===== config.mk =====
export PLATFORM = asap7
export DESIGN_NAME = input_conditioner
export DESIGN_NICKNAME = d
export VERILOG_FILES = /design/src/rtl/input_conditioner_pkg.sv /design/src/rtl/input_conditioner_channel.sv /design/src/rtl/input_conditioner.sv
export SDC_FILE = /design/constraint.sdc
export NUM_CORES = 1
export LEC_CHECK = 0
export BUFFER_PORTS_ARGS = -buffer_cell BUFx4_ASAP7_75t_R
export CAP_MARGIN = 20
export CORE_ASPECT_RATIO = 1.2
export CORE_UTILIZATION = 35
export CORNER = TC
export CTS_CLUSTER_DIAMETER = 20
export DETAILED_ROUTE_END_ITERATION = 8
export PLACE_DENSITY = 0.65
export SYNTH_ARGS = -nofsm -noshare
export SYNTH_HDL_FRONTEND = slang
export SYNTH_HIERARCHICAL = 1
export SYNTH_MINIMUM_KEEP_SIZE = 0
export SYNTH_SLANG_ARGS = --single-unit

===== constraint.sdc =====
# times in ps, capacitances in fF
create_clock -name clk -period 205 [get_ports clk]
set_clock_uncertainty 10 [all_clocks]
set_input_delay 30.75 -clock clk [delete_from_list [all_inputs] [get_ports clk]]
set_output_delay 30.75 -clock clk [all_outputs]
set_load 3 [all_outputs]

===== src/rtl/input_conditioner_pkg.sv =====
// rtl/input_conditioner_pkg.sv - shared defaults and counter-width helper for input_conditioner
package input_conditioner_pkg;

    localparam int DEF_CHANNELS       = 4;
    localparam int DEF_SYNC_STAGES    = 2;
    localparam int DEF_FILTER_CYCLES  = 4;
    localparam int DEF_STRETCH_CYCLES = 16;

    // Bits needed to count 0..value-1, never less than one bit
    function automatic int clog2(input int value);
        return (value <= 2) ? 1 : $clog2(value);
    endfunction

endpackage


===== src/rtl/input_conditioner_channel.sv =====
// rtl/input_conditioner_channel.sv - one channel: sync, glitch filter, strobes, stretch, sticky event
module input_conditioner_channel
    import input_conditioner_pkg::*;
#(
    parameter int   SYNC_STAGES    = DEF_SYNC_STAGES,
    parameter int   FILTER_CYCLES  = DEF_FILTER_CYCLES,
    parameter int   STRETCH_CYCLES = DEF_STRETCH_CYCLES,
    parameter logic RESET_BIT      = 1'b0
) (
    input  logic clk,
    input  logic reset_n,
    input  logic i_in,
    input  logic i_rise_en,
    input  logic i_fall_en,
    input  logic i_event_clear,
    output logic o_level,
    output logic o_rising,
    output logic o_falling,
    output logic o_stretched,
    output logic o_event_pending
);

    localparam int FW = clog2(FILTER_CYCLES + 1);
    localparam int SW = clog2(STRETCH_CYCLES + 1);
    localparam logic [FW-1:0] FILTER_LAST  = FW'(FILTER_CYCLES - 1);
    localparam logic [SW-1:0] STRETCH_LOAD = SW'(STRETCH_CYCLES - 1);

    logic [SYNC_STAGES-1:0] r_sync;
    logic [FW-1:0]          r_fcnt;
    logic [SW-1:0]          r_scnt;
    logic                   r_level;
    logic                   r_rising;
    logic                   r_falling;
    logic                   r_pending;
    logic                   w_sample;

    assign w_sample = r_sync[SYNC_STAGES-1];

    // Shift the raw pin through the synchroniser chain
    always_ff @(posedge clk) begin
        if (!reset_n) begin
            r_sync <= {SYNC_STAGES{RESET_BIT}};
        end else begin
            r_sync <= {r_sync[SYNC_STAGES-2:0], i_in};
        end
    end

    // Accept a new level only after FILTER_CYCLES consecutive disagreeing samples
    always_ff @(posedge clk) begin
        if (!reset_n) begin
            r_level   <= RESET_BIT;
            r_fcnt    <= '0;
            r_rising  <= 1'b0;
            r_falling <= 1'b0;
        end else begin
            r_rising  <= 1'b0;
            r_falling <= 1'b0;
            if (w_sample == r_level) begin
                r_fcnt <= '0;
            end else if (r_fcnt == FILTER_LAST) begin
                r_level   <= w_sample;
                r_fcnt    <= '0;
                r_rising  <= w_sample;
                r_falling <= ~w_sample;
            end else begin
                r_fcnt <= r_fcnt + FW'(1);
            end
        end
    end

    // Reload the stretch counter on each rising strobe, otherwise count down to zero
    always_ff @(posedge clk) begin
        if (!reset_n) begin
            r_scnt <= '0;
        end else if (r_rising) begin
            r_scnt <= STRETCH_LOAD;
        end else if (r_scnt != '0) begin
            r_scnt <= r_scnt - SW'(1);
        end
    end

    // Sticky event flag; a new enabled strobe overrides a simultaneous clear
    always_ff @(posedge clk) begin
        if (!reset_n) begin
            r_pending <= 1'b0;
        end else begin
            r_pending <= (r_pending & ~i_event_clear)
                       | (r_rising & i_rise_en)
                       | (r_falling & i_fall_en);
        end
    end

    assign o_level         = r_level;
    assign o_rising        = r_rising;
    assign o_falling       = r_falling;
    assign o_stretched     = r_level | (r_scnt != '0);
    assign o_event_pending = r_pending;

endmodule


===== src/rtl/input_conditioner.sv =====
// rtl/input_conditioner.sv - multi-channel input conditioner with interrupt reduction
module input_conditioner
    import input_conditioner_pkg::*;
#(
    parameter int                   CHANNELS       = DEF_CHANNELS,
    parameter int                   SYNC_STAGES    = DEF_SYNC_STAGES,
    parameter int                   FILTER_CYCLES  = DEF_FILTER_CYCLES,
    parameter int                   STRETCH_CYCLES = DEF_STRETCH_CYCLES,
    parameter logic [CHANNELS-1:0]  RESET_LEVEL    = '0
) (
    input  logic                clk,
    input  logic                reset_n,
    input  logic [CHANNELS-1:0] in,
    input  logic [CHANNELS-1:0] rise_en,
    input  logic [CHANNELS-1:0] fall_en,
    input  logic [CHANNELS-1:0] event_clear,
    output logic [CHANNELS-1:0] level,
    output logic [CHANNELS-1:0] rising,
    output logic [CHANNELS-1:0] falling,
    output logic [CHANNELS-1:0] stretched,
    output logic [CHANNELS-1:0] event_pending,
    output logic                irq
);

    // Channels are fully independent copies
    for (genvar g = 0; g < CHANNELS; g++) begin : g_ch
        input_conditioner_channel #(
            .SYNC_STAGES    (SYNC_STAGES),
            .FILTER_CYCLES  (FILTER_CYCLES),
            .STRETCH_CYCLES (STRETCH_CYCLES),
            .RESET_BIT      (RESET_LEVEL[g])
        ) u_ch (
            .clk             (clk),
            .reset_n         (reset_n),
            .i_in            (in[g]),
            .i_rise_en       (rise_en[g]),
            .i_fall_en       (fall_en[g]),
            .i_event_clear   (event_clear[g]),
            .o_level         (level[g]),
            .o_rising        (rising[g]),
            .o_falling       (falling[g]),
            .o_stretched     (stretched[g]),
            .o_event_pending (event_pending[g])
        );
    end

    assign irq = |event_pending;

endmodule


# [Word-level counts from Yosys, hierarchy flattened]
# Cells that the tools add are included.
[op_classes] n_addsub=8 n_mul=0 div=0 magnitude_cmp=0 n_eq_ne=8 n_shift=0 muxes=8 n_bitwise=41 reduce_logical=25
[ops] cell="two-way mux 4 bit" n=8
[ops] cell="OR reduction 3 bit" n=8
[ops] cell="nonzero test 5 bit" n=4
[ops] cell="subtractor 5 x 1 -> 5 bit, second input constant" n=4
[ops] cell="inverter 1 bit" n=17
[ops] cell="adder 3 x 1 -> 3 bit, second input constant" n=4
[ops] cell="AND 1 bit" n=12
[ops] cell="equality test 3 x 2 -> 1 bit, second input constant" n=4
[ops] cell="bitwise OR 1 bit" n=12
[ops] cell="AND reduction 2 bit" n=4
[ops] cell="nonzero test 2 bit" n=4
[ops] cell="OR reduction 2 bit" n=4
[ops] cell="equality test 1 bit" n=4
[ops] cell="OR reduction 4 bit" n=1
[word_totals] register_bits=56 latch_bits=0 ramBits=0 rom_bits=0 inputBits=18 out_inout_bits=21 word_cells=122 n_memories=0

# [Longest topological paths before layout]
# Gate-level depths: netlist of the first run.
[logic_depth] depth_word=4 ltp_mapped=3 depth_no_buf=3

# [Hierarchy]
# Netlist of the first run, hierarchy kept.
[by_module_without_submodules] module="input_conditioner_channel" n_inst=4 cells_per_inst=58 area_each_um2=8.296 seq_area_each_um2=4.082
[by_module_without_submodules] module="input_conditioner" n_inst=1 cells_per_inst=1 area_each_um2=0.102 seq_area_each_um2=0.000

# [Least setup slack after synthesis of the first run]
# Ideal clock, no wire load.
[synth_timing] path_type="register -> register" from="register g_ch[0].u_ch.r_scnt[0]" to="register g_ch[0].u_ch.r_scnt[3]" setup_time_ps=20.0 t_arrival_ps=152.8 required_time_ps=175.0 slack_ps=22.2 path_stages_with_launch=4 n_path_buf=0 synth_period_minus_slack_ps=182.8 path_cell_list="DFFHQNx1 > AND3x4 > AND3x1 > OA31x2"
[synth_between] elab_chain_cells=3 elab_cells_between_ends=5 cone_classes="1 x add/sub; 2 x mux; 2 x reduce/logical"
[synth_rtl] element="from (decl)" line_no="input_conditioner_channel.sv:30" text="logic [SW-1:0] r_scnt;"
[synth_rtl] element="from (signal assigned)" line_no="input_conditioner_channel.sv:78" text="r_scnt <= r_scnt - SW'(1);"
[synth_rtl] element="subtractor 5 x 1 -> 5 bit" line_no="input_conditioner_channel.sv:78"
[synth_rtl] element="two-way mux 4 bit" line_no="input_conditioner_channel.sv:77" text="end else if (r_scnt != '0) begin"
[synth_rtl] element="two-way mux 4 bit" line_no="input_conditioner_channel.sv:75" text="end else if (r_rising) begin"
# Several ways; a longest one is shown, not always the timed one. The select of a mux whose other input is x is not followed.
# A chain may end at the register's enable or synchronous reset.

# [Final worst setup path of the first run]
[layout_timing] from="register g_ch[0].u_ch.r_scnt[2]" to="output stretched[0]"
[layout_between] elab_chain_cells=2
[layout_rtl] element="nonzero test 5 bit" line_no="input_conditioner_channel.sv:96" text="assign o_stretched = r_level | (r_scnt != '0);"
[layout_rtl] element="bitwise OR 1 bit" line_no="input_conditioner_channel.sv:96"
[layout_rtl] element="to (decl)" line_no="input_conditioner.sv:20" text="output logic [CHANNELS-1:0] stretched,"
# No other way between the ends.

==> results, run 1 <==
- The run finished, with violations left.
- The final reports fail on negative setup slack.
- Pin placement for this block handled 39 I/O pins.
- The region available for standard cell placement spans 93.25 um^2.
- The mean area per synthesized cell is 0.1429 um^2.
- The first global-routing pass estimated 1.000 mm of wire.
- The initial cell density of the core is 35.69%.
- The hold violation total from the final report is 0.
- Setup violations remaining at the end of the flow were counted as 15.
- STA classifies the critical path endpoint as a primary output.
- The sort of element at the start of the critical path is a flop.
- The delay of the slowest cell on the worst path is 70 ps.
- Sequential elements use 49.06% of the synthesized area.
- The sum of negative setup slack is -290.9 ps.
- Summed over all layers, the routed wires come to 604 um.
- Counting flops with an async set or reset pin after synthesis yields a share of 0%.
- The level count of the clock H-tree is 2.
- The number of global-route vias before repair is 2384.
- Power spread over the standard cell area amounts to 19910 mW/mm^2.
- The final worst hold slack is 4.774 ps.
- The floorplan has 39 rows.
- Setup repair after global routing could not meet its margin everywhere.
- The final RePlAce weighted congestion is 0.4883.
- The buffer depth of the longest clock path is 2.
- The post-synthesis sequential element count is 56.
- For the worst setup path, the data required time is 164 ps.
- After detailed placement, the total cell area comes to 39.85 um^2.
- The wire length per cell after detailed routing is 1.379 um.
- The overflow left after global routing is 0.
- The floorplan step defined a die boundary enclosing 138.3 um^2.
- Across the run, the number of max-cap violations was 0.
- The CTS tree is done.
- The total length of routed M3 wires is 296 um.
- The total global-route track usage is 5.462%.
- The top cell types in the final layout, fill and taps aside, are 60 x BUFx3_ASAP7_75t_R, 56 x DFFHQNx1_ASAP7_75t_R, 28 x BUFx2_ASAP7_75t_R, 25 x INVx1_ASAP7_75t_R, 24 x NOR2x1_ASAP7_75t_R.
- The register clock-pin slew on the reported worst setup and hold paths is 49 ps.
- The setup check on the worst reg-to-reg path leaves a slack of -16 ps.
- The largest net degree at the start of global routing is 37.
- The cell with the biggest individual delay on the critical path is DFFHQNx1_ASAP7_75t_R.
- For this run, the detailed router's first-pass iteration total came to 3.
- The count of antenna diodes in the layout is 0.
- The worst setup path startpoint is g_ch[0].u_ch/r_scnt[2].
- In this run the remaining antenna-violating nets after routing total 0.
- The number of slew-limit violations in the final report is 0.
- The clock sink count is 56.
- Cells fill 52.19% of the core in the end.
- After detailed routing, the wire length on M2 is 248 um.
- The cell depth of the worst flop-to-flop path is 7.
- In this run the clock root is driven by a BUFx2_ASAP7_75t_R.
- Walking the worst path, the cells encountered are AND5x2 -> NAND2x1 -> BUFx6f.
- Detailed placement ended at an HPWL of 378.8 um.
- The area of all placed cells without fillers is 48.67 um^2.
- The filler cells instantiated in the layout total 427.
- The post-route netlist has 53.89% of its cells at a drive strength greater than 1.
- The net count after synthesis is 251.
- The share of the clock period used by the worst path after layout is 122.1%.
- The via density per instance is 5.397.
- The worst register-to-register path ends at g_ch[0].u_ch/o_level.
- For the finished layout, the period the worst path requires is 250.3 ps.
- The count of port buffers added during placement is 38.
- The number of placed cells counting well taps is 353.
- For this run, the leading register cell type out of synthesis is DFFHQNx1_ASAP7_75t_R.
- For the worst setup path, the data arrival time is 210 ps.
- The critical path is of the reg2out type.
- For this design the static power due to leakage is 53.14 nW.
- The highest metal layer with signal wires is M5.
- The area added between synthesis and finish is 46.21%.
- The width of the die is 10.90 um.
- The combined area of all synthesized cells is 33.29 um^2.
- The net count of the finished layout is 377.
- The transition at the pin with the smallest max-transition slack is 68.74 ps.
- The sum of M4 wire segment lengths after detailed routing is 46 um.
- The number of cells produced by synthesis is 233.
- The count of unique library cells instantiated by Yosys is 21.
- The worst register-to-register path begins at g_ch[0].u_ch/o_level.
- The Yosys step of the flow raised 36 warnings.
- The remaining routing DRC violations is 0.
- The tightest slew margin relative to the limit is 78.52%.
- The most common cell after layout, fill and taps aside is BUFx3_ASAP7_75t_R.
- For this block, the initial DRC count from the detailed router was 32.
- The worst setup margin is -45.33 ps.
- Once layout is complete, the cells apart from fillers number 438.
- Clock tree synthesis inserted a total of 5 buffers.
- The critical path ends at stretched[0].
- The via total after detailed routing is 2364.
- The upper clock frequency limit is 3995 MHz.
- Along the worst path, the maximum fanout reaches 3.
- The min-delay analysis places its worst path in the category in2reg.
- IR analysis of the VDD net gives a maximum drop of 6.438 mV.
- At the later pin of the worst-skew pair, clock insertion delay measures 59 ps.
- In this run the vertical extent of the chip is 12.68 um.
where the power goes:
group | switching (W) | total (W) | internal [W]
combinational | 0.000174 | 0.000431 | 0.000258
clock | 0.0000999 | 0.000145 | 0.0000449
sequential | 0.0000211 | 0.000393 | 0.000372
synthesized netlist by cell type, types with 8 or more instances:
| library cell | n | area, um^2 |
|---|---|---|
| NAND2x1_ASAP7_75t_R | 16 | 1.400 |
| NOR2x1_ASAP7_75t_R | 24 | 2.100 |
| OA21x2_ASAP7_75t_R | 12 | 1.225 |
| AND2x2_ASAP7_75t_R | 8 | 0.6998 |
| INVx1_ASAP7_75t_R | 32 | 1.400 |
| DFFHQNx1_ASAP7_75t_R | 56 | 16.33 |
| AND3x1_ASAP7_75t_R | 12 | 1.050 |
| OA211x2_ASAP7_75t_R | 12 | 1.400 |
| XOR2x2_ASAP7_75t_R | 8 | 1.283 |
| AND4x1_ASAP7_75t_R | 12 | 1.225 |
worst min-delay path by stage:
| stage | start | endpoint | cells past startpoint |
|---|---|---|---|
| after floorplan | in[0] | g_ch[0].u_ch/r_sync[0] | 1 |
| after global placement | g_ch[2].u_ch/r_sync[0] | g_ch[2].u_ch/r_sync[1] | 1 |
| after detailed placement | g_ch[2].u_ch/r_sync[0] | g_ch[2].u_ch/r_sync[1] | 1 |
| after CTS | fall_en[1] | g_ch[1].u_ch/o_event_pending | 3 |
| after global routing | event_clear[3] | g_ch[3].u_ch/o_event_pending | 4 |
| final | event_clear[3] | g_ch[3].u_ch/o_event_pending | 4 |
per-stage QoR:
stage | power, W | setup slack, ps
3_3_place_gp | 0.0007385 | 8.716
4_1_cts | 0.0009540 | -50.06
5_1_grt | 0.001002 | -55.52
6_report | 0.0009688 | -45.33
2_1_floorplan | 0.0006729 | 22.22
3_5_place_dp | 0.0007401 | 6.214
cell families after synthesis:
group,synth area share (%)
buffers and inverters,5.782
DFF,49.06
AOI/OAI and AO/OA,14.54
and+or+nand+nor,24.66
xor gates and xnor gates,5.957
final cells by class:
type | instances | area, um^2 | share of cell area (%)
timing repair buffer | 123 | 11.93 | 24.51
clock buffer | 7 | 0.5978 | 1.228
tap | 78 | 2.274 | 4.673
clock inverter | 1 | 0.07290 | 0.1498
multi-input combinational | 137 | 15.73 | 32.32
sequential | 56 | 16.33 | 33.55
inverter | 36 | 1.735 | 3.565
registers in the layout, summed over array words and instances (netlist names):
signal,cells
g_ch.u_ch/o_event_pending,4
g_ch.u_ch/r_scnt,20
g_ch.u_ch/o_rising,4
g_ch.u_ch/o_falling,4
g_ch.u_ch/r_fcnt,12
g_ch.u_ch/r_sync,8
g_ch.u_ch/o_level,4
routing by layer:
metal | vias up | track usage [%]
M7 | - | 0
M4 | 13 | 2.497
M2 | 1241 | 11.07
M1 | 1021 | -
M6 | 0 | 0
M3 | 89 | 11.44
M5 | 0 | 1.519
worst max-delay path, delay by kind of cell (launching register included):
kind          cells  cell delay [ps]
buf+inv           1               20
flops             1               70
simple gates      2               60
what timing repair did:
action | 4_1_cts | 5_1_grt
hold endpoints to repair | 8 | 4
hold buffers | 12 | 11
pin swaps | 5 | 7
setup endpoints to repair | 17 | 27
resized for setup | 31 | 21
setup buffers | 43 | 13
Note: power is estimated with default switching activity, not from simulation.
==> run 2: changes to the inputs <==
--- a/config.mk
+++ b/config.mk
@@ -13,6 +13,7 @@
 export CTS_CLUSTER_DIAMETER = 20
 export DETAILED_ROUTE_END_ITERATION = 8
 export PLACE_DENSITY = 0.65
+export SKIP_CTS_REPAIR_TIMING = 1
 export SYNTH_ARGS = -nofsm -noshare
 export SYNTH_HDL_FRONTEND = slang
 export SYNTH_HIERARCHICAL = 1
==> constraint.sdc (replaced) <==
# times in ps, capacitances in fF
create_clock -name clk -period 260 [get_ports clk]
set_clock_uncertainty 10 [all_clocks]
set_input_delay 39 -clock clk [delete_from_list [all_inputs] [get_ports clk]]
set_output_delay 39 -clock clk [all_outputs]
set_load 3 [all_outputs]
==> run 2 against run 1 <==
The run still ends with negative setup slack unresolved. Wire length fell by 8.3%. Combinational power fell by 21%. Critical path depth did not move. Register-to-register slack improved by 64 ps. Sequential share of layout area rose by 3.2 points. Die area did not move. Final cell count fell by 9.1%. First-iteration DRC count fell by 41%. Final area fell by 8.7%. Core utilization fell by 4.5 points. Critical path type unchanged. Critical endpoint unchanged.
==> results, run 2 (synthesized netlist as in run 1, its figures left out) <==
- Status: finished with violations (unchanged).
- Violated checks: negative setup slack (unchanged).
- The number of setup violations in the final report is 4 (was 15).
- The hold violation total from the final report was 0 (unchanged).
- The total global-route track usage came to 4.572% (was 5.462%).
- The antenna violation net count after detailed routing came to 0 (unchanged).
- The width of the die is 10.90 um (unchanged).
- The overflow left after global routing is 0 (unchanged).
- The wire length of the first global-routing pass came to 837 um (was 1.000 mm).
- The tightest slew margin relative to the limit is 73.76% (was 78.52%).
- Commonest non-fill, non-tap cells in the layout: 56 x DFFHQNx1_ASAP7_75t_R, 33 x BUFx3_ASAP7_75t_R, 33 x BUFx4_ASAP7_75t_R, 32 x INVx1_ASAP7_75t_R, 24 x NOR2x1_ASAP7_75t_R (was 60 x BUFx3_ASAP7_75t_R, 56 x DFFHQNx1_ASAP7_75t_R, 28 x BUFx2_ASAP7_75t_R, 25 x INVx1_ASAP7_75t_R, 24 x NOR2x1_ASAP7_75t_R).
- The count of port buffers added during placement is 38 (unchanged).
- The reported max-cap violation count is 0 (unchanged).
- The die span in y is 12.68 um (unchanged).
- The via density per instance is 5.518 (was 5.397).
- The sum of negative setup slack was -9.653 ps (was -290.9 ps).
- The largest net degree at the start of global routing came to 41 (was 37).
- The area of all placed cells without fillers is 44.45 um^2 (was 48.67 um^2).
- The number of DRC markers after the initial detailed-route iteration is 19 (was 32).
- The area added between synthesis and finish was 33.55% (was 46.21%).
- The count of antenna diodes in the layout was 0 (unchanged).
- The sort of element at the end of the critical path was a primary output (unchanged).
- The remaining routing DRC violations is 0 (unchanged).
- The net count of the finished layout is 337 (was 377).
- The clock root buffer is BUFx2_ASAP7_75t_R (unchanged).
- The flip-flop count of the largest register, all copies and words added came to 20 (unchanged).
- The number of slew-limit violations in the final report is 0 (unchanged).
- The worst hold-check path type is in2reg (unchanged).
- The areal power density over the cells is 17340 mW/mm^2 (was 19910 mW/mm^2).
- The critical path required time is 211 ps (was 164 ps).
- The core footprint is 93.25 um^2 (unchanged).
- The category of the critical setup timing path is reg2out (unchanged).
- The fraction of layout cells with a size suffix above 1 is 45.94% (was 53.89%).
- Unrepaired setup endpoints after global routing: true (unchanged).
- The maximum net fanout on the critical path is 5 (was 3).
- The worst ir drop on vdd came to 4.654 mV (was 6.438 mV).
- The leakage power is 42.97 nW (was 53.14 nW).
- The CTS tree is done (unchanged).
- The transition at the pin with the smallest max-transition slack is 83.98 ps (was 68.74 ps).
- The worst path in the final design needs a cycle of 267.3 ps, including I/O delays and setup.
- The share of the clock period used by the worst path after layout is 102.8%.
- The post-DP HPWL came to 367.3 um (was 378.8 um).
- The final-layout fill cell count is 441 (was 427).
- The number of global-route vias before repair is 1939 (was 2384).
- The data arrival time of the critical path is 218 ps (was 210 ps).
- The clock latency on the worst-skew pair is 59 ps (about the same).
- The total I/O pin count is 39 (unchanged).
- The area of the die is 138.3 um^2 (unchanged).
- The level count of the clock H-tree is 2 (unchanged).
- The sort of element at the start of the critical path is a flop (unchanged).
- The number of placed cells counting well taps was 345 (was 353).
- Leading registers by flop count: g_ch.u_ch/r_scnt x20, g_ch.u_ch/r_fcnt x12, g_ch.u_ch/r_sync x8 (unchanged).
- The worst setup margin came to -7.316 ps (was -45.33 ps).
- The register clock-pin slew on the reported worst setup and hold paths was 50 ps (was 49 ps).
- The total CTS buffers is 5 (unchanged).
- The via total after detailed routing is 2196 (was 2364).
- The iteration count of the initial detailed-routing pass is 2 (was 3).
- The initial cell density of the core is 35.69% (unchanged).
- The upper clock frequency limit is 3741 MHz.
- The buffer depth of the longest clock path is 2 (unchanged).
- The clock sink count is 56 (unchanged).
- The area after detailed placement is 39.15 um^2 (was 39.85 um^2).
- The filler-free cell count of the finished design was 398 (was 438).
- The most common cell after layout, fill and taps aside is DFFHQNx1_ASAP7_75t_R (was BUFx3_ASAP7_75t_R).
- The wire length per cell after detailed routing came to 1.392 um (was 1.379 um).
- The register with the most flip-flops is g_ch.u_ch/r_scnt (unchanged).
- The final RePlAce weighted congestion was 0.4845 (was 0.4883).
- The final wirelength is 554 um (was 604 um).
- The floorplan row count came to 39 (unchanged).
-- run 2: changes by cell type in the layout (fill, tap and decap cells not counted), sizes merged --
cell,previous run,this run
BUF,130,89
INV,37,38
-- run 2: path summary, 6_finish.rpt --
kind | from | endpoint | slack (ps) | cells past startpoint
max | g_ch[0].u_ch/r_scnt[0] | stretched[0] | -7 | 3
min reg2reg | g_ch[2].u_ch/r_sync[0] | g_ch[2].u_ch/r_sync[1] | 38 | 1
max reg2reg | g_ch[1].u_ch/r_scnt[0] | g_ch[1].u_ch/r_scnt[3] | 48 | 5
min | fall_en[3] | g_ch[3].u_ch/o_event_pending | 11 | 3
-- run 2: per-stage QoR --
step / util [%] / setup WS [ps] / power [W] / hold WS (ps)
detailed placement: 41.98 / 51.56 / 0.0005761 / 39.61
CTS: 42.68 / -23.35 / 0.0006806 / -16.06
global placement: 41.98 / 54.50 / 0.0005744 / 39.18
finish: 47.67 / -7.316 / 0.0007710 / 11.39
global route: 47.67 / -16.15 / 0.0007970 / 5.473
floorplan: - / 76.73 / 0.0005306 / 35.05
-- run 2: critical path: stages (launching register included) --
cell,delay (ps)
DFFHQNx1_ASAP7_75t_R,76
AND5x2_ASAP7_75t_R,49
NAND2x1_ASAP7_75t_R,13
BUFx6f_ASAP7_75t_R,20
-- run 2: area by class of cell --
| type | instances | area [um^2] | share of cell area (%) |
|---|---|---|---|
| Sequential cell | 56 | 16.33 | 36.73 |
| Multi-Input combinational cell | 137 | 15.73 | 35.39 |
| Timing Repair Buffer | 83 | 7.829 | 17.61 |
| Tap cell | 78 | 2.274 | 5.116 |
| Inverter | 36 | 1.633 | 3.673 |
| Clock buffer | 6 | 0.4811 | 1.082 |
| Clock inverter | 2 | 0.1750 | 0.3936 |
-- run 2: per-layer routing --
layer  up-vias  wire length (um)  GRT usage, %
M2        1159               240         10.32
M4          13                37         2.095
M6           0                 0             0
M5           0                12         1.251
M7           -                 0             0
M1         941                 -             -
M3          83               264         8.718
-- run 2: power by group --
part	switching (W)	internal [W]
logic	0.000131	0.000211
clock network	0.0000802	0.0000312
registers	0.0000244	0.000293
